## src/rtl/ifetch_pkg.sv

```systemverilog
// Shared types and constants for the instruction fetch unit and its FIFOs.
package ifetch_pkg;

   localparam int INSTR_W = 32;
   localparam int PC_STEP = 4;
   localparam int PC_W    = 32;

   typedef enum logic [1:0] {
      IDLE  = 2'd0,
      FETCH = 2'd1,
      FLUSH = 2'd2
   } fetch_state_t;

   typedef struct packed {
      logic [PC_W-1:0]    pc;
      logic [INSTR_W-1:0] instr;
   } fetch_entry_t;

endpackage

```

## src/rtl/ifetch_if.sv

```systemverilog
// Instruction-memory request/response channel plus the instruction handshake toward the datapath.
interface ifetch_if
   import ifetch_pkg::*;
#(
   parameter int ADDR_W = 32
);

   logic               imem_req_valid;
   logic               imem_req_ready;
   logic [ADDR_W-1:0]  imem_addr;
   logic               imem_rsp_valid;
   logic [INSTR_W-1:0] imem_rsp_data;
   logic               instr_valid;
   logic               instr_ready;
   logic [INSTR_W-1:0] instruccion;
   logic [ADDR_W-1:0]  instr_pc;

   modport master (
      output imem_req_valid, imem_addr,
      input  imem_req_ready, imem_rsp_valid, imem_rsp_data,
      output instr_valid, instruccion, instr_pc,
      input  instr_ready
   );

   modport slave (
      input  imem_req_valid, imem_addr,
      output imem_req_ready, imem_rsp_valid, imem_rsp_data,
      input  instr_valid, instruccion, instr_pc,
      output instr_ready
   );

endinterface

```

## src/rtl/ifetch_fifo.sv

```systemverilog
// Synchronous FIFO of fetch entries with synchronous clear; push on a full FIFO is only
// accepted together with a pop, pop on an empty FIFO is ignored.
module ifetch_fifo
   import ifetch_pkg::*;
#(
   parameter  int DEPTH = 2,
   localparam int PTR_W = $clog2(DEPTH),
   localparam int CNT_W = PTR_W + 1
) (
   input  logic             clk,
   input  logic             rst_n,
   input  logic             clr,
   input  logic             push,
   input  logic             pop,
   input  fetch_entry_t     din,
   output fetch_entry_t     dout,
   output logic             full,
   output logic             empty,
   output logic [CNT_W-1:0] count
);

   localparam logic [CNT_W-1:0] DEPTH_C = CNT_W'(DEPTH);

   fetch_entry_t     mem_q [DEPTH];
   fetch_entry_t     mem_d [DEPTH];
   logic [PTR_W-1:0] wr_ptr_q, wr_ptr_d;
   logic [PTR_W-1:0] rd_ptr_q, rd_ptr_d;
   logic [CNT_W-1:0] count_q, count_d;
   logic             do_push, do_pop;

   always_comb begin
      do_pop   = pop && (count_q != '0);
      do_push  = push && ((count_q != DEPTH_C) || do_pop);
      mem_d    = mem_q;
      wr_ptr_d = wr_ptr_q;
      rd_ptr_d = rd_ptr_q;
      count_d  = count_q + CNT_W'(do_push) - CNT_W'(do_pop);
      if (do_push) begin
         mem_d[wr_ptr_q] = din;
         wr_ptr_d        = wr_ptr_q + PTR_W'(1);
      end
      if (do_pop) begin
         rd_ptr_d = rd_ptr_q + PTR_W'(1);
      end
      // Clear wins over any push/pop in the same cycle.
      if (clr) begin
         wr_ptr_d = '0;
         rd_ptr_d = '0;
         count_d  = '0;
      end
   end

   always_ff @(posedge clk or negedge rst_n) begin
      if (!rst_n) begin
         wr_ptr_q <= '0;
         rd_ptr_q <= '0;
         count_q  <= '0;
      end else begin
         wr_ptr_q <= wr_ptr_d;
         rd_ptr_q <= rd_ptr_d;
         count_q  <= count_d;
      end
   end

   always_ff @(posedge clk) begin
      mem_q <= mem_d;
   end

   assign dout  = mem_q[rd_ptr_q];
   assign full  = (count_q == DEPTH_C);
   assign empty = (count_q == '0);
   assign count = count_q;

endmodule

```

## src/rtl/ifetch_unit.sv

```systemverilog
// Instruction fetch unit: owns the PC, issues credit-limited word requests and buffers
// returned words for the datapath. Define IFETCH_STATS_EN to add fetch/stall counters.
module ifetch_unit
   import ifetch_pkg::*;
#(
   parameter int                ADDR_W    = 32,
   parameter logic [ADDR_W-1:0] RESET_PC  = '0,
   parameter int                BUF_DEPTH = 2
) (
   input  logic              clk,
   input  logic              rst_n,
   input  logic              en,
   input  logic              redirect_valid,
   input  logic [ADDR_W-1:0] redirect_pc,
   ifetch_if.master          bus
`ifdef IFETCH_STATS_EN
   ,
   output logic [31:0]       fetch_count,
   output logic [31:0]       stall_count
`endif
);

   localparam int                CNT_W    = $clog2(BUF_DEPTH) + 1;
   localparam logic [CNT_W:0]    DEPTH_C  = (CNT_W + 1)'(BUF_DEPTH);
   localparam logic [ADDR_W-1:0] ALIGN_MK = ~ADDR_W'(3);

   fetch_state_t      state_q, state_d;
   logic [ADDR_W-1:0] pc_q, pc_d;
   logic [CNT_W-1:0]  drop_cnt_q, drop_cnt_d;
   logic [CNT_W-1:0]  occupancy, outstanding, inflight_after;
   logic [CNT_W:0]    credit_used;
   logic              buf_full, buf_empty, pcq_full, pcq_empty;
   fetch_entry_t      buf_din, buf_head, pcq_din, pcq_head;
   logic              flush, req_valid, req_fire, rsp_in, rsp_accept, rsp_drop, pop_ok;

   always_comb begin
      flush       = redirect_valid;
      // Slots still owed to stale responses count against the buffer like live ones.
      credit_used = {1'b0, occupancy} + {1'b0, outstanding} + {1'b0, drop_cnt_q};
      req_valid   = (state_q == FETCH) && en && !flush && (credit_used < DEPTH_C)
                    && !pcq_full && !buf_full;
      req_fire    = req_valid && bus.imem_req_ready;
      rsp_drop    = bus.imem_rsp_valid && (drop_cnt_q != '0);
      rsp_accept  = bus.imem_rsp_valid && (drop_cnt_q == '0) && !pcq_empty;
      rsp_in      = rsp_accept || rsp_drop;
      pop_ok      = !buf_empty && bus.instr_ready && !flush;

      pcq_din.pc    = PC_W'(pc_q);
      pcq_din.instr = '0;
      buf_din       = pcq_head;
      buf_din.instr = bus.imem_rsp_data;

      inflight_after = outstanding + drop_cnt_q - CNT_W'(rsp_in);

      pc_d       = req_fire ? pc_q + ADDR_W'(PC_STEP) : pc_q;
      drop_cnt_d = drop_cnt_q - CNT_W'(rsp_drop);
      state_d    = state_q;
      if (flush) begin
         pc_d       = redirect_pc & ALIGN_MK;
         drop_cnt_d = inflight_after;
         if (!(state_q == IDLE && !en)) begin
            state_d = (inflight_after != '0) ? FLUSH : FETCH;
         end
      end else begin
         case (state_q)
            IDLE:    if (en) state_d = FETCH;
            FETCH:   if (!en && outstanding == '0) state_d = IDLE;
            FLUSH: begin
               if (!en)                     state_d = IDLE;
               else if (drop_cnt_d == '0)   state_d = FETCH;
            end
            default: state_d = IDLE;
         endcase
      end
   end

   always_ff @(posedge clk or negedge rst_n) begin
      if (!rst_n) begin
         state_q    <= IDLE;
         pc_q       <= RESET_PC;
         drop_cnt_q <= '0;
      end else begin
         state_q    <= state_d;
         pc_q       <= pc_d;
         drop_cnt_q <= drop_cnt_d;
      end
   end

   // Request PCs wait here until their word returns; its count is the outstanding total.
   ifetch_fifo #(.DEPTH(BUF_DEPTH)) u_pc_queue (
      .clk   (clk),
      .rst_n (rst_n),
      .clr   (flush),
      .push  (req_fire),
      .pop   (rsp_accept),
      .din   (pcq_din),
      .dout  (pcq_head),
      .full  (pcq_full),
      .empty (pcq_empty),
      .count (outstanding)
   );

   ifetch_fifo #(.DEPTH(BUF_DEPTH)) u_instr_buf (
      .clk   (clk),
      .rst_n (rst_n),
      .clr   (flush),
      .push  (rsp_accept),
      .pop   (pop_ok),
      .din   (buf_din),
      .dout  (buf_head),
      .full  (buf_full),
      .empty (buf_empty),
      .count (occupancy)
   );

   assign bus.imem_req_valid = req_valid;
   assign bus.imem_addr      = pc_q;
   assign bus.instr_valid    = !buf_empty;
   assign bus.instruccion    = buf_empty ? '0 : buf_head.instr;
   assign bus.instr_pc       = buf_empty ? '0 : ADDR_W'(buf_head.pc);

`ifdef IFETCH_STATS_EN
   logic [31:0] fetch_count_q, fetch_count_d;
   logic [31:0] stall_count_q, stall_count_d;

   always_comb begin
      fetch_count_d = fetch_count_q;
      stall_count_d = stall_count_q;
      if (pop_ok && fetch_count_q != '1) begin
         fetch_count_d = fetch_count_q + 32'd1;
      end
      if (bus.instr_ready && buf_empty && (state_q == FETCH || state_q == FLUSH)
          && stall_count_q != '1) begin
         stall_count_d = stall_count_q + 32'd1;
      end
   end

   always_ff @(posedge clk or negedge rst_n) begin
      if (!rst_n) begin
         fetch_count_q <= '0;
         stall_count_q <= '0;
      end else begin
         fetch_count_q <= fetch_count_d;
         stall_count_q <= stall_count_d;
      end
   end

   assign fetch_count = fetch_count_q;
   assign stall_count = stall_count_q;
`endif

endmodule

```

## src/flat_wrapper.sv

```systemverilog
// flat-port wrapper written by rule: the top's interface ports become plain ports
module ifetch_unit_flat import ifetch_pkg::*;
#(
   parameter int                ADDR_W    = 32,
   parameter logic [ADDR_W-1:0] RESET_PC  = '0,
   parameter int                BUF_DEPTH = 2
)
  (clk, rst_n, en, redirect_valid, redirect_pc, bus_imem_req_valid, bus_imem_addr, bus_imem_req_ready, bus_imem_rsp_valid, bus_imem_rsp_data, bus_instr_valid, bus_instruccion, bus_instr_pc, bus_instr_ready);
  ifetch_if #(.ADDR_W(ADDR_W)) bus_i ();
  input  logic clk;
  input  logic rst_n;
  input  logic en;
  input  logic redirect_valid;
  input  logic [ADDR_W-1:0] redirect_pc;
  output wire logic [$bits(bus_i.imem_req_valid)-1:0] bus_imem_req_valid;
  output wire logic [$bits(bus_i.imem_addr)-1:0] bus_imem_addr;
  input wire logic [$bits(bus_i.imem_req_ready)-1:0] bus_imem_req_ready;
  input wire logic [$bits(bus_i.imem_rsp_valid)-1:0] bus_imem_rsp_valid;
  input wire logic [$bits(bus_i.imem_rsp_data)-1:0] bus_imem_rsp_data;
  output wire logic [$bits(bus_i.instr_valid)-1:0] bus_instr_valid;
  output wire logic [$bits(bus_i.instruccion)-1:0] bus_instruccion;
  output wire logic [$bits(bus_i.instr_pc)-1:0] bus_instr_pc;
  input wire logic [$bits(bus_i.instr_ready)-1:0] bus_instr_ready;
  assign bus_imem_req_valid = bus_i.imem_req_valid;
  assign bus_imem_addr = bus_i.imem_addr;
  assign bus_i.imem_req_ready = bus_imem_req_ready;
  assign bus_i.imem_rsp_valid = bus_imem_rsp_valid;
  assign bus_i.imem_rsp_data = bus_imem_rsp_data;
  assign bus_instr_valid = bus_i.instr_valid;
  assign bus_instruccion = bus_i.instruccion;
  assign bus_instr_pc = bus_i.instr_pc;
  assign bus_i.instr_ready = bus_instr_ready;
  ifetch_unit #(.ADDR_W(ADDR_W), .RESET_PC(RESET_PC), .BUF_DEPTH(BUF_DEPTH)) u_core (.clk(clk), .rst_n(rst_n), .en(en), .redirect_valid(redirect_valid), .redirect_pc(redirect_pc), .bus(bus_i));
endmodule
```

## config.mk

```make
export PLATFORM = asap7
export DESIGN_NAME = ifetch_unit_flat
export DESIGN_NICKNAME = d
export VERILOG_FILES = /design/src/rtl/ifetch_pkg.sv /design/src/rtl/ifetch_if.sv /design/src/rtl/ifetch_fifo.sv /design/src/rtl/ifetch_unit.sv /design/src/flat_wrapper.sv
export SDC_FILE = /design/constraint.sdc
export NUM_CORES = 1
export LEC_CHECK = 0
export ABC_AREA = 1
export BUFFER_PORTS_ARGS = -buffer_cell BUFx3_ASAP7_75t_R
export CORE_MARGIN = 1
export CORE_UTILIZATION = 63
export CORNER = TC
export DETAILED_ROUTE_END_ITERATION = 10
export MAX_ROUTING_LAYER = M5
export PLACE_DENSITY = 0.87
export SYNTH_ARGS = -nofsm -noshare
export SYNTH_HDL_FRONTEND = slang
export SYNTH_SLANG_ARGS = --single-unit
```

## constraint.sdc

```tcl
# times in ps, capacitances in fF
create_clock -name clk -period 860 [get_ports clk]
set_input_delay 43 -clock clk [delete_from_list [all_inputs] [get_ports clk]]
set_output_delay 43 -clock clk [all_outputs]
set_load 1 [all_outputs]
```

## asap7_excerpts/config.mk

```make
# Excerpt of asap7/config.mk
# A value set with ?= is a default, which the design's own settings replace.
export DONT_USE_CELLS          = *x1p*_ASAP7* *xp*_ASAP7*
export DONT_USE_CELLS          += SDF* ICG*
export MIN_ROUTING_LAYER       ?= M2
export MIN_CLK_ROUTING_LAYER   ?= M4
export MAX_ROUTING_LAYER       ?= M7
```

## asap7_excerpts/tech.lef

```lef
# Excerpt of asap7/lef/asap7_tech_1x_201209.lef
LAYER M2
  TYPE ROUTING ;
  DIRECTION HORIZONTAL ;
  WIDTH 0.018 ;
  PITCH 0.045 0.036 ;
END M2
LAYER M3
  TYPE ROUTING ;
  DIRECTION VERTICAL ;
  PITCH 0.036 ;
  WIDTH 0.018 ;
END M3
LAYER M4
  TYPE ROUTING ;
  DIRECTION HORIZONTAL ;
  PITCH 0.048 ;
  WIDTH 0.024 ;
END M4
LAYER M5
  TYPE ROUTING ;
  DIRECTION VERTICAL ;
  PITCH 0.048 ;
  WIDTH 0.024 ;
END M5
LAYER M6
  TYPE ROUTING ;
  DIRECTION HORIZONTAL ;
  PITCH 0.064 ;
  WIDTH 0.032 ;
END M6
LAYER M7
  TYPE ROUTING ;
  DIRECTION VERTICAL ;
  PITCH 0.064 ;
  WIDTH 0.032 ;
  TYPE ROUTING ;
  DIRECTION VERTICAL ;
END M7
# Excerpt of asap7/lef/asap7sc7p5t_28_R_1x_220121a.lef
SITE asap7sc7p5t
  CLASS CORE ;
  SIZE 0.054 BY 0.270 ;
END asap7sc7p5t
```

## asap7_excerpts/setRC.tcl

```tcl
# Excerpt of asap7/setRC.tcl
# Resistance in kohm and capacitance in fF, per um of wire. Final timing uses extracted values instead.
set_layer_rc -layer M2 -resistance 4.62311E-02 -capacitance 1.84542E-01
set_layer_rc -layer M3 -resistance 3.63251E-02 -capacitance 1.53955E-01
set_layer_rc -layer M4 -resistance 2.03083E-02 -capacitance 1.89434E-01
set_layer_rc -layer M5 -resistance 1.93005E-02 -capacitance 1.71593E-01
set_layer_rc -layer M6 -resistance 1.18619E-02 -capacitance 1.76146E-01
set_layer_rc -layer M7 -resistance 1.25311E-02 -capacitance 1.47030E-01
set_wire_rc -signal -resistance 3.23151E-02 -capacitance 1.73323E-01
set_wire_rc -clock -resistance 5.13971E-02 -capacitance 1.44549E-01
```

## asap7_excerpts/cells.lib

```liberty
/* An excerpt, not the whole library; the values are those that the flow read. It holds, for a
   selection of cell families, the type with the most total area after synthesis of run 1. It also
   covers part of the worst setup path after synthesis of run 1. Some of that path's arcs have their
   delay table, in full. Further tables are examples, with their first few index points only. All
   files have the units and conditions of the first. Everything else is left out. */
/* asap7/lib/NLDM/asap7sc7p5t_AO_RVT_TT_nldm_211120.lib.gz */
library (asap7sc7p5t_AO_RVT_TT_nldm_211120) {
  delay_model : table_lookup;
  capacitive_load_unit (1,ff);
  leakage_power_unit : "1pW";
  time_unit : "1ps";
  voltage_unit : "1V";
  nom_temperature : 25;
  nom_voltage : 0.7;
  operating_conditions (PVT_0P7V_25C) {
    process : 1;
    temperature : 25;
    voltage : 0.7;
  }
  cell (AO21x1_ASAP7_75t_R) {
    area : 0.08748;
    leakage_power () {
      value : 121.333;
    }
    pin (Y) {
      direction : output;
      function : "(A1 * A2) + (B)";
      max_capacitance : 46.08;
    }
    pin (A1) {
      direction : input;
      capacitance : 0.556025;
    }
    pin (A2) {
      direction : input;
      capacitance : 0.57002;
    }
    pin (B) {
      direction : input;
      capacitance : 0.570737;
    }
  }
}
/* asap7/lib/NLDM/asap7sc7p5t_INVBUF_RVT_TT_nldm_220122.lib.gz */
library (asap7sc7p5t_INVBUF_RVT_TT_nldm_211120) {
  lu_table_template (delay_template_7x7_x1) {
    variable_1 : input_net_transition;
    variable_2 : total_output_net_capacitance;
  }
  cell (BUFx3_ASAP7_75t_R) {
    area : 0.08748;
    pin (Y) {
      direction : output;
      function : "A";
      max_capacitance : 92.16;
      timing () {
        related_pin : "A";
        timing_sense : positive_unate;
        timing_type : combinational;
        cell_rise (delay_template_7x7_x1) {
          index_1 ("5, 10, 20, 40, 80, 160, 320");
          index_2 ("1.44, 2.88, 5.76, 11.52, 23.04, 46.08, 92.16");
          values ( \
            "15.3359, 17.743, 21.9643, 29.8402, 45.2127, 75.7325, 136.685", \
            "17.108, 19.5031, 23.7218, 31.6066, 46.9681, 77.5072, 138.462", \
            "20.3993, 22.7706, 26.961, 34.7612, 50.1283, 80.6707, 141.619", \
            "25.6271, 28.069, 32.3295, 40.228, 55.5787, 85.9752, 146.954", \
            "32.6833, 35.2581, 39.5581, 47.4627, 62.842, 93.3083, 154.336", \
            "41.9449, 44.8229, 49.3642, 57.2867, 72.6131, 103.187, 164.469", \
            "53.6869, 56.99, 62.0785, 70.2437, 85.4655, 115.86, 176.886" \
          );
        }
      }
    }
    pin (A) {
      direction : input;
      capacitance : 0.62959;
    }
  }
}
/* asap7/lib/NLDM/asap7sc7p5t_OA_RVT_TT_nldm_211120.lib.gz */
library (asap7sc7p5t_OA_RVT_TT_nldm_211120) {
  cell (OA21x2_ASAP7_75t_R) {
    area : 0.10206;
    leakage_power () {
      value : 177.822;
    }
    pin (Y) {
      direction : output;
      function : "(A1 * B) + (A2 * B)";
      max_capacitance : 92.16;
    }
    pin (A1) {
      direction : input;
      capacitance : 0.554684;
    }
    pin (A2) {
      direction : input;
      capacitance : 0.584891;
    }
    pin (B) {
      direction : input;
      capacitance : 0.572654;
    }
  }
}
/* asap7/lib/NLDM/asap7sc7p5t_SEQ_RVT_TT_nldm_220123.lib */
library (asap7sc7p5t_SEQ_RVT_TT_nldm_220123) {
  power_lut_template (passive_power_template_7x1) {
    variable_1 : input_transition_time;
  }
  cell (DFFHQNx1_ASAP7_75t_R) {
    area : 0.2916;
    leakage_power () {
      value : 229.737;
    }
    pin (QN) {
      direction : output;
      function : "IQN";
      max_capacitance : 46.08;
    }
    pin (CLK) {
      direction : input;
      capacitance : 0.474736;
      internal_power () {
        when : "(!D * !QN)";
        fall_power (passive_power_template_7x1) {
          index_1 ("5, 10");
          values ( \
            "0.573837, 0.570405" \
          );
        }
      }
    }
    pin (D) {
      direction : input;
      capacitance : 0.558822;
    }
    ff (IQN,IQNN) {
      clocked_on : "CLK";
      next_state : "!D";
    }
  }
}
/* asap7/lib/NLDM/asap7sc7p5t_SIMPLE_RVT_TT_nldm_211120.lib.gz */
library (asap7sc7p5t_SIMPLE_RVT_TT_nldm_211120) {
  lu_table_template (delay_template_7x7_x1) {
    variable_1 : input_net_transition;
    variable_2 : total_output_net_capacitance;
  }
  cell (AND3x1_ASAP7_75t_R) {
    area : 0.08748;
    leakage_power () {
      value : 100.76;
    }
    pin (Y) {
      direction : output;
      function : "(A * B * C)";
      max_capacitance : 46.08;
    }
    pin (A) {
      direction : input;
      capacitance : 0.589755;
    }
    pin (B) {
      direction : input;
      capacitance : 0.553015;
    }
    pin (C) {
      direction : input;
      capacitance : 0.55229;
    }
  }
  cell (NAND2x1_ASAP7_75t_R) {
    area : 0.08748;
    pin (Y) {
      direction : output;
      function : "(!A) + (!B)";
      max_capacitance : 46.08;
      timing () {
        related_pin : "B";
        timing_sense : negative_unate;
        timing_type : combinational;
        cell_fall (delay_template_7x7_x1) {
          index_1 ("5, 10, 20, 40, 80, 160, 320");
          index_2 ("0.72, 1.44, 2.88, 5.76, 11.52, 23.04, 46.08");
          values ( \
            "6.5223, 8.65977, 12.8212, 21.0656, 37.5115, 70.413, 136.198", \
            "8.14373, 10.2745, 14.4145, 22.6994, 39.1016, 72.107, 137.834", \
            "10.2158, 13.1088, 17.7457, 25.9856, 42.3784, 75.3163, 141.036", \
            "12.9037, 16.8992, 23.1671, 32.7547, 49.335, 82.1571, 147.899", \
            "15.9811, 21.3879, 30.0204, 43.0511, 62.8081, 95.4389, 161.352", \
            "19.2702, 26.6206, 38.4652, 56.308, 82.4591, 122.475, 188.335", \
            "21.6028, 31.7518, 47.6553, 72.2157, 108.6, 161.703, 241.635" \
          );
        }
      }
    }
    pin (A) {
      direction : input;
      capacitance : 0.990183;
    }
    pin (B) {
      direction : input;
      capacitance : 0.990331;
    }
  }
  cell (NOR2x1_ASAP7_75t_R) {
    area : 0.08748;
    leakage_power () {
      value : 82.0628;
    }
    pin (Y) {
      direction : output;
      function : "(!A * !B)";
      max_capacitance : 46.08;
    }
    pin (A) {
      direction : input;
      capacitance : 1.00136;
    }
    pin (B) {
      direction : input;
      capacitance : 1.01718;
    }
  }
}
```

---- Yosys cells after proc, flatten, opt, wreduce, memory -nomap -nowiden ----
Index checks and enable logic that the tools add are counted.
cells by class
  add/subtract/negate cells ............... 14
  magnitude comparators ................... 7
  equality and inequality tests ........... 10
  muxes and demuxes ....................... 35
  bitwise gates (word level) .............. 4
  reduce and logical (&&, ||, !) cells .... 43
operators with widths
  kind                                                        count
  2-to-1 mux 64 bit                                           8
  bitwise mux 128 bit                                         2
  demux 64 bit (select 1 bit)                                 2
  2-to-1 mux 32 bit                                           4
  adder 32 x 3 -> 32 bit, second input constant               1
  2-to-1 mux 2 bit                                            10
  logical AND 1 bit                                           19
  nonzero test 2 bit                                          9
  zero test 2 bit                                             5
  >= comparator 2 bit, second input constant                  4
  2-to-1 mux 1 bit                                            8
  inverter 1 -> 2 bit                                         4
  subtractor 2 x 1 -> 2 bit                                   4
  == test 2 bit, second input constant                        3
  zero test 1 bit                                             6
  != test 2 bit, second input constant                        3
  != test 3 bit, second input constant                        2
  case mux 2 bit (3 select lines)                             1
  adder 1 bit, second input constant                          4
  adder 2 x 1 -> 2 bit                                        2
  less-than comparator 2 x 1 -> 1 bit, second input constant  2
  != test 4 x 3 -> 1 bit, second input constant               1
  AND reduction 4 bit                                         1
  adder 2 x 2 -> 3 bit                                        1
  other kinds (5)                                             7
word-level totals
  flip-flop bits (word level) ............. 300
  input port bits ......................... 71

---- Logic depth before layout (Yosys ltp) ----
Gate-level depths: netlist of run 1.
  depth after elaboration ................. 11
  depth in mapped cells ................... 11
  mapped depth without buffers ............ 10

---- Hierarchy ----
A second synthesis of run 1 with hierarchy kept.
unflattened totals
  cells, all modules ...................... 1762
  area total of the unflattened synthesis .. 218.496 µm²
by module, submodules not included
  module       instances  cells an instance  area each (µm²)  sequential area each (µm²)
  ifetch_fifo  2          657                83.602           38.841
  ifetch_unit  1          448                51.292           12.889

---- Worst setup path after synthesis of run 1 ----
Ideal clock, no wire load.
  kind .................................... reg2reg
  start point ............................. reg u_core.u_instr_buf.count_q[0], in the netlist u_core.u_instr_buf.count[0]
  end point ............................... reg u_core.pc_q[23], in the netlist u_core.bus.imem_addr[23]
  library setup time ...................... 27.5 ps
  arrival time ............................ 295.5 ps
  required time ........................... 832.5 ps
  setup slack ............................. 536.9 ps
  stages on the path, launching flop included .. 11
  path buffers ............................ 1
  clock period less this slack ............ 323.1 ps
  path through ............................ DFFASRHQNx1 INVx1 NAND2x1 OAI21x1 AOI21x1 NAND3x2 NAND2x2 INVx2 BUFx3 NAND2x1 NAND3x1
on the way
  word-level cells in the longest chain between the ends .. 8
  elaborated cells between the ends (all ways) .. 10
  those cells by class .................... add/sub: 2; order compare: 1; eq/ne: 1; reduce/logical: 6
RTL lines
  element                                  line               text
  from (decl)                              ifetch_fifo.sv:28  logic [CNT_W-1:0] count_q, count_d;
  from (signal assigned)                   ifetch_fifo.sv:61  count_q <= count_d;
  adder 2 x 2 -> 3 bit                     ifetch_unit.sv:39  credit_used = {1'b0, occupancy} + {1'b0, outstanding} + {1'b0, drop_cnt_q};
  adder 3 x 2 -> 3 bit                     ifetch_unit.sv:39
  less-than comparator 3 x 2 -> 1 bit      ifetch_unit.sv:40  req_valid = (state_q == FETCH) && en && !flush && (credit_used < DEPTH_C)
  logical AND 1 bit                        ifetch_unit.sv:40
  logical AND 1 bit                        ifetch_unit.sv:41  && !pcq_full && !buf_full;
  logical AND 1 bit (*)                    ifetch_unit.sv:41
  logical AND 1 bit (*)                    ifetch_unit.sv:42  req_fire = req_valid && bus.imem_req_ready;
  nonzero test 2 bit (no source line) (*)  --
  to (signal assigned)                     ifetch_unit.sv:84  pc_q <= pc_d;
  to (decl)                                ifetch_unit.sv:28  logic [ADDR_W-1:0] pc_q, pc_d;
Every way passes the cells marked *; elsewhere a longest branch is shown, timed or not.
A chain may end at the register's enable or synchronous reset.

---- Final worst setup path of run 1 ----
  start point ............................. reg u_core.u_instr_buf.count_q[1], in the netlist u_core.u_instr_buf.count[1]
  end point ............................... reg u_core.u_instr_buf.mem_q[72] in the netlist's numbering
on the way
  word-level cells in the longest chain between the ends .. 7
  elaborated cells between the ends (all ways) .. 9
  those cells by class .................... eq/ne: 1; reduce/logical: 8
RTL lines
  element                         line               text
  zero test 2 bit                 ifetch_fifo.sv:71  assign empty = (count_q == '0);
  zero test 1 bit                 ifetch_unit.sv:46  pop_ok = !buf_empty && bus.instr_ready && !flush;
  logical AND 1 bit (2 in a row)  ifetch_unit.sv:46
  logical AND 1 bit               ifetch_fifo.sv:32  do_pop = pop && (count_q != '0);
  logical OR 1 bit (*)            ifetch_fifo.sv:33  do_push = push && ((count_q != DEPTH_C) || do_pop);
  logical AND 1 bit (*)           ifetch_fifo.sv:33
  to (signal assigned)            ifetch_fifo.sv:66  mem_q <= mem_d;
  to (decl)                       ifetch_fifo.sv:24  fetch_entry_t mem_q [DEPTH];
Marks and branches as above.

---- The excerpt's cells in the synthesized netlist of run 1 ----
cells by type
  library cell      count  total area (µm²)
  DFFHQNx1          184    53.654
  AO21x1            220    19.246
  NOR2x1            169    14.784
  OA21x2            93     9.492
  AND3x1            79     6.911
  NAND2x1           76     6.648
  BUFx3             15     1.312
  other types (28)  450    50.155
  total             1286   162.202

---- Worst setup path after synthesis of run 1, arc by arc ----
Ideal clock, no wire load.
start of the path
  kind .................................... reg2reg
  clock arrival at the launching flip-flop .. 0.0 ps
arc by arc
  library cell  timing arc  edges         input slew (ps)  output load (fF)  cell delay (ps)
  DFFASRHQNx1   CLK -> QN   rise -> fall  0.0              2.75              64.7
  INVx1         A -> Y      fall -> rise  37.2             5.08              36.2
  NAND2x1       A -> Y      rise -> fall  50.4             1.25              16.5
  OAI21x1       B -> Y      fall -> rise  16.6             0.96              9.9
  AOI21x1       A2 -> Y     rise -> fall  19.1             3.63              19.6
  NAND3x2       A -> Y      fall -> rise  28.9             8.47              33.2
  NAND2x2       B -> Y      rise -> fall  53.0             9.40              32.4
  INVx2         A -> Y      fall -> rise  41.1             2.21              17.8
  BUFx3         A -> Y      rise -> rise  20.2             10.30             33.2
  NAND2x1       B -> Y      rise -> fall  34.1             1.15              14.3
  NAND3x1       C -> Y      fall -> rise  16.6             0.56              17.8
end of the path
  arrival time ............................ 295.5 ps
  required time ........................... 832.5 ps
  setup slack ............................. 536.9 ps

==> metrics.md, run 1 <==
| Metric | Value |
|---|---|
| Status | complete, no violations |
| Number of CTS-inserted buffers | 26 |
| Via density | 7.11 |
| Critical path type | reg -> reg |
| Vias in the first global route | 11300 |
| Worst reg-to-reg path cell count | 7 |
| Global-route wire length before repair | 5360 um |
| Final setup margin | 307 ps |
| PD cells | 6730 nW/um2 |
| Fraction of layout cells with a size suffix above 1 | 0.329 |
| Starting density of the core | 0.637 |
| GRT overflow | 0 |
| CTS tree | done |
| DRC Markers | 0 |
| Critical path launch point type | flop |
| Arrival time of the worst setup path | 644 ps |
| Adder-cell share of the synthesized area | 0 |
| Netlist cell types | 35 |
| Post-Syn Area per Cell | 0.126 um2 |
| Sequential cell area | 69.6 um2 |
| Cell count after synthesis | 1286 |
| Period utilization | 0.643 |
| Clock Path Buffers | 3 |
| Critical R2R Capture | u_core.u_instr_buf.mem_q[72]$_DFFE_PP_ |
| Synth top area share | 0.331 |
| Worst Tran Pin Value | 249 ps |
| Cell Area, Placed | 175 um2 |
| FP Rows | 59 |
| Tmin final | 553 ps |
| Final Skew | 7.77 ps |
| Largest family of logic cells by synthesized area | compound AO/OA/AOI/OAI gates |
| Die extent in x | 18.0 um |
| Syn-to-layout area delta | 19.0% |
| Gr usage total | 0.160 |
| Hold Violations, Final | 0 |
| Post-DRT Antenna Nets | 0 |
| Total negative setup slack | 0 ps |
| Fin. max-slew vios | 0 |
| Core ar. | 255 um2 |
| WHS Path Cells | 2 |
| Synth Cell Area | 162 um2 |
| Pin count of the biggest net entering global routing | 70 |
| Nets | 1667 |
| Fin Hold WS | 3.91 ps |
| Die area | 326 um2 |
| Filler Cell Count | 1167 |
| Fmax | 1.81 GHz |
| CTS sink count | 226 |
| Endpoint type of the worst setup path | flop |
| Register area share after synthesis | 0.429 |
| Synth area leader | DFFHQNx1 |
| IO Count | 169 |
| Worst R2R Setup Slack | 307 ps |
| Flops & latches, synth | 226 |
| CTS H-tree lvls | 1 |
| YS warnings | 1 |
| Root Buffer Master | BUFx4 |
| 1st-iter DRT viols | 283 |
| Die H | 18.0 um |
| TritonRoute pass-1 iters | 4 |
| Post-synthesis compound-gate area fraction | 0.263 |
| RSZ-0062 raised after global routing | no |
| Hold Path End | u_core.u_instr_buf.count[1]$_DFF_PN0_ |
| Resized cells post-CTS | 0 |
| Final wirelength | 3400 um |
| Post-route design area | 193 um2 |
| Post-DP HPWL | 2050 um |
| Area contributors post-synth | DFFHQNx1 (33%), AO21x1 (12%), DFFASRHQNx1 (9.8%), NOR2x1 (9.1%), OA21x2 (5.9%) |
| Worst VDD drop | 3.49 mV |
| Top_reg_cell synth | DFFHQNx1 |
| LEAKAGE | 172 nW |
| Area occupied by multi-input gates | 78.7 um2 |
| WL/cell | 1.96 um |
| Post-synthesis simple-gate area fraction | 0.209 |
| GP Congestion | 0.589 |
| Final core occ | 0.758 |
| Hold Path Class | in -> reg |
| Setup violations, final | 0 |
| Count of input and output buffers | 162 |
| Worst-path clk slew | 17 ps |
| Via count | 12300 |
| Hold path startpoint | redirect_valid |
| XOR/XNOR share of the synthesized area | 0.0138 |
| Place WS | 317 ps |
| Max-cap viol count | 0 |
| Clock latency on the worst-skew pair | 98 ps |
| Worst Path Max Fanout | 69 |
| Ant diodes | 0 |
| Post-synth ARST share | 0.186 |
| Worst EP required | 951 ps |
| Slew margin rel. | 0.222 |
| Reg-to-reg startpoint | u_core.u_instr_buf.count[1]$_DFF_PN0_ |
[repair_timing]
item | 4_1_cts | 5_1_grt
setup endpoints to repair | 0 | 0
hold buffers | 153 | 4
setup buffers | 0 | 0
endpoints found under the hold margin | 140 | 4
[synth_stat cells, types with 3 or more instances]
master / n
AND2x2: 20
AND3x1: 79
AND4x1: 3
AO21x1: 220
AO21x2: 19
AOI21x1: 48
AOI22x1: 15
BUFx2: 63
BUFx3: 15
BUFx4f: 7
DFFASRHQNx1: 42
DFFHQNx1: 184
INVx1: 147
INVx2: 4
NAND2x1: 76
NAND3x1: 8
NOR2x1: 169
OA21x2: 93
OAI21x1: 31
OR3x1: 11
XOR2x2: 12
[placed cells by master, fill, tap and decap left out, types with 2 or more instances in the layout]
| cell | Yosys | routed |
|---|---|---|
| AND2x2 | 20 | 20 |
| DFFHQNx1 | 184 | 184 |
| OAI21x1 | 31 | 31 |
| TIEHIx1 | 1 | 42 |
| TIELOx1 | 1 | 4 |
| OAI22x1 | 2 | 2 |
| INVx1 | 147 | 146 |
| AO21x2 | 19 | 19 |
| NAND2x1 | 76 | 76 |
| INVx2 | 4 | 5 |
| AND2x4 | 2 | 2 |
| INVx3 | 2 | 3 |
| BUFx4f | 7 | 6 |
| BUFx3 | 15 | 168 |
| XNOR2x2 | 2 | 2 |
| OA21x2 | 93 | 93 |
| OR4x1 | 2 | 2 |
| BUFx8 | 0 | 24 |
| AO21x1 | 220 | 220 |
| NAND3x1 | 8 | 8 |
| OR3x1 | 11 | 11 |
| AND4x1 | 3 | 3 |
| BUFx4 | 0 | 4 |
| DFFASRHQNx1 | 42 | 42 |
| XOR2x2 | 12 | 12 |
| AOI21x1 | 48 | 48 |
| BUFx2 | 63 | 169 |
| AOI22x1 | 15 | 15 |
| NOR2x1 | 169 | 169 |
| AND3x1 | 79 | 79 |
[logic make-up (layout without fill, tap and decap cells)]
group	count (synthesis)	in the layout
DFF	226	226
buffers and inverters	240	525
and+or+nand+nor	374	374
xor gates and xnor gates	14	14
other	2	46
AOI/OAI and AO/OA	430	430
[worst max-delay path by stage]
stage | from | to | slack (ps) | depth (start not counted)
2_1_floorplan | u_core.u_instr_buf.count[0]$_DFF_PN0_ | u_core.bus.imem_addr[23]$_DFFE_PN0P_ | 537 | 10
3_3_place_gp | u_core.u_instr_buf.count[1]$_DFF_PN0_ | u_core.u_instr_buf.mem_q[94]$_DFFE_PP_ | 319 | 7
3_5_place_dp | u_core.u_instr_buf.count[1]$_DFF_PN0_ | u_core.u_instr_buf.mem_q[94]$_DFFE_PP_ | 317 | 7
4_1_cts | u_core.u_instr_buf.count[1]$_DFF_PN0_ | u_core.u_instr_buf.mem_q[77]$_DFFE_PP_ | 311 | 7
5_1_grt | u_core.u_instr_buf.count[1]$_DFF_PN0_ | u_core.u_instr_buf.mem_q[92]$_DFFE_PP_ | 291 | 7
6_report | u_core.u_instr_buf.count[1]$_DFF_PN0_ | u_core.u_instr_buf.mem_q[72]$_DFFE_PP_ | 307 | 7
[registers in the layout, summed over array words and instances, names as in the netlist]
| register | flops |
|---|---|
| u_core.u_instr_buf.count | 2 |
| u_core.u_instr_buf.mem_q | 124 |
| u_core.u_pc_queue.mem_q | 60 |
| u_core.bus.imem_addr | 30 |
| u_core.u_instr_buf.wr_ptr_q | 1 |
| u_core.state_q | 2 |
| u_core.u_pc_queue.count | 2 |
| u_core.u_pc_queue.rd_ptr_q | 1 |
| u_core.drop_cnt_q | 2 |
| u_core.u_pc_queue.wr_ptr_q | 1 |
| u_core.u_instr_buf.rd_ptr_q | 1 |
[cell type report]
type	instances	area share
multi-input combinational	818	0.408
sequential	226	0.361
timing repair buffer	325	0.135
inverter	153	0.0354
clock buffer	46	0.0320
tap	118	0.0178
tie	46	0.0104
clock inverter	1	0.000378
[worst max-delay path, cell delays in order, from the launching register on]
cell and delay (ps):
DFFASRHQNx1 86, AND2x2 76, OR3x1 54, AOI21x1 18
BUFx3 71, AND2x4 94, INVx3 72, AO21x1 38
[per-stage QoR]
step | total power, mW | cells
finish | 1.30 | 1733
global route | 1.34 | 1733
CTS | 1.29 | 1729
detailed placement | 1.05 | 1529
global placement | 1.04 | 1529
floorplan | 0.980 | 1330
[report_power, final]
| group | leakage (nW) | switching (mW) | internal [mW] |
|---|---|---|---|
| clock network | 7.92 | 0.107 | 0.129 |
| registers | 48.0 | 0.0776 | 0.507 |
| logic | 116 | 0.228 | 0.250 |
| total | 172 | 0.413 | 0.885 |
[routing by layer]
layer	up-vias	track usage	part of all wire	routed length, um
M2	6581	0.289	0.35	1200
M6	0	-	0	0
M7	-	-	0	0
M4	141	0.0264	0.12	419
M3	837	0.253	0.49	1650
M5	0	0.0294	0.036	124
M1	4765	-	-	-
Note: power is estimated with default switching activity, not from simulation.
==> run 2: changes to the inputs <==
--- a/config.mk
+++ b/config.mk
@@ -8,11 +8,11 @@
 export ABC_AREA = 1
 export BUFFER_PORTS_ARGS = -buffer_cell BUFx3_ASAP7_75t_R
 export CORE_MARGIN = 1
-export CORE_UTILIZATION = 63
+export CORE_UTILIZATION = 53
 export CORNER = TC
 export DETAILED_ROUTE_END_ITERATION = 10
 export MAX_ROUTING_LAYER = M5
-export PLACE_DENSITY = 0.87
+export PLACE_DENSITY = 0.79
 export SYNTH_ARGS = -nofsm -noshare
 export SYNTH_HDL_FRONTEND = slang
 export SYNTH_SLANG_ARGS = --single-unit
==> constraint.sdc (replaced) <==
# times in ps, capacitances in fF
create_clock -name clk -period 465 [get_ports clk]
set_input_delay 23.25 -clock clk [delete_from_list [all_inputs] [get_ports clk]]
set_output_delay 23.25 -clock clk [all_outputs]
set_load 1 [all_outputs]
==> metrics.md, run 2 (synthesis results as in run 1) <==
| Metric | Value |
|---|---|
| Status | complete, no violations |
| Total negative setup slack | 0 ps (unchanged) |
| Die area | 380 um2 (+17%) |
| Worst Tran Pin Value | 248 ps (-1.28 ps) |
| Hold buffer count at cts | 253 (+65%) |
| Worst Path Max Fanout | 36 (-48%) |
| Root Buffer Master | BUFx4 |
| 1st-iter DRT viols | 282 (-0.35%) |
| Starting density of the core | 0.538 (-0.0989) |
| Post-CTS Setup Bufs | 0 (unchanged) |
| DRC Markers | 0 (unchanged) |
| Period utilization | 0.943 |
| RSZ-0062 raised after global routing | no |
| Clock Path Buffers | 3 (unchanged) |
| Tmin final | 439 ps |
| Arrival time of the worst setup path | 415 ps (-228 ps) |
| Max-cap viol count | 0 (unchanged) |
| FP Rows | 64 (+8.5%) |
| Final setup margin | 26.3 ps (-280 ps) |
| Number of CTS-inserted buffers | 27 (+3.8%) |
| Worst-path clk slew | 16 ps (about the same) |
| CTS sink count | 226 (unchanged) |
| Slew margin rel. | 0.226 (+0.00402) |
| Hold Violations, Final | 0 (unchanged) |
| Final Skew | 8.12 ps (+0.350 ps) |
| Gr usage total | 0.143 (-0.0171) |
| Syn-to-layout area delta | 24.4% |
| CTS H-tree lvls | 1 (unchanged) |
| Hold Path Class | in -> async |
| IO Count | 169 (unchanged) |
| Filler Cell Count | 1484 (+27%) |
| CTS tree | done |
| Via density | 6.75 (-5.0%) |
| Die H | 19.5 um (+8.0%) |
| Place WS | 64.0 ps (-253 ps) |
| Most frequent cells in the layout | BUFx2 (267), AO21x1 (220), DFFHQNx1 (184) |
| Largest Register | u_core.u_instr_buf.mem_q |
| GP Congestion | 0.590 (+0.25%) |
| Global-route wire length before repair | 5620 um (+4.9%) |
| Post-DP HPWL | 2150 um (+4.7%) |
| TritonRoute pass-1 iters | 4 (unchanged) |
| Core ar. | 301 um2 (+18%) |
| Ant diodes | 0 (unchanged) |
| Fin. max-slew vios | 0 (unchanged) |
| Vias in the first global route | 11800 (+5.2%) |
| Count of input and output buffers | 162 (unchanged) |
| Fraction of layout cells with a size suffix above 1 | 0.372 (+0.0432) |
| Final wirelength | 3490 um (+2.7%) |
| Worst EP required | 442 ps (-509 ps) |
| Critical path launch point type | flop |
| Critical path type | reg -> out |
| Area occupied by multi-input gates | 78.7 um2 (unchanged) |
| Setup violations, final | 0 (unchanged) |
| Endpoint type of the worst setup path | primary output |
| Post-DRT Antenna Nets | 0 (unchanged) |
| Pin count of the biggest net entering global routing | 64 (-8.6%) |
| Total power draw | 2.41 mW (+86%) |
| Largest register FFs | 124 (unchanged) |
| LEAKAGE | 184 nW (+7.4%) |
| Die extent in x | 19.5 um (+8.0%) |
| Fmax | 2.28 GHz |
| Worst VDD drop | 3.54 mV (+1.6%) |
| Sequential cell area | 69.6 um2 (unchanged) |
| Via count | 12500 (+1.6%) |
| Nets | 1780 (+6.8%) |
| Commonest non-fill, non-tap cell in the layout | BUFx2 |
| GRT overflow | 0 (unchanged) |
| PD cells | 12000 nW/um2 (+78%) |
| WL/cell | 1.88 um (-4.0%) |
| Clock latency on the worst-skew pair | 97 ps (about the same) |
| Final core occ | 0.670 (-0.0881) |
| Resized cells post-CTS | 0 (unchanged) |
## run 2: cell count changes in the layout (fill, tap and decap cells not counted)
cell and delta:
INVx3 +2, BUFx3 +8, BUFx4f -4, BUFx4 -1, BUFx2 +98, BUFx6f +8
## run 2: layer usage
layer | part of all wire | wire, um | GRT usage
M2 | 0.38 | 1330 | 0.258
M3 | 0.49 | 1700 | 0.229
M4 | 0.093 | 325 | 0.0194
M5 | 0.037 | 130 | 0.0258
M6 | 0 | 0 | -
M7 | 0 | 0 | -
## run 2: worst paths after layout
kind / to / slack [ps] / startpoint / depth (start not counted)
min in group clk: u_core.bus.imem_addr[9]$_DFFE_PN0P_ / 6 / redirect_pc[9] / 5
max in group asynchronous: u_core.u_pc_queue.rd_ptr_q$_DFFE_PN0P_ / 408 / rst_n / 4
worst min-delay path: u_core.bus.imem_addr[17]$_DFFE_PN0P_ / 5 / rst_n / 4
worst max register to register: u_core.bus.imem_addr[21]$_DFFE_PN0P_ / 36 / u_core.u_pc_queue.count[0]$_DFF_PN0_ / 11
worst max-delay path: bus_instruccion[5] / 26 / u_core.u_instr_buf.count[1]$_DFF_PN0_ / 7
worst min register to register: u_core.u_instr_buf.mem_q[28]$_DFFE_PP_ / 65 / u_core.u_instr_buf.mem_q[28]$_DFFE_PP_ / 2
## run 2: report_power, final
part           leakage (nW)  total [mW]  switching, mW  internal (mW)
sequential             48.0        1.08          0.139          0.938
clock                  7.55       0.421          0.197          0.224
combinational           129       0.916          0.431          0.485
## run 2: area by class of cell
class	count	share of cell area
Multi-Input combinational cell	818	0.390
Sequential cell	226	0.345
Timing Repair Buffer	437	0.173
Inverter	153	0.0338
Clock buffer	43	0.0285
Tap cell	128	0.0185
Tie cell	46	0.00997
Clock inverter	3	0.00108
## run 2: metrics by stage
step	hold WS, ps	cell area (um2)	cells
finish	5.02	202	1854
global route	2.58	202	1854
CTS	1.52	202	1854
detailed placement	45.8	177	1555
global placement	45.5	177	1555
floorplan	2.09	164	1330
## run 2: critical path, cell delays in order, from the launching register on
cell         delay, ps
DFFASRHQNx1         86
AND2x2              37
BUFx3               38
INVx1               21
BUFx3               50
OA21x2              33
OA21x2              23
BUFx3               19
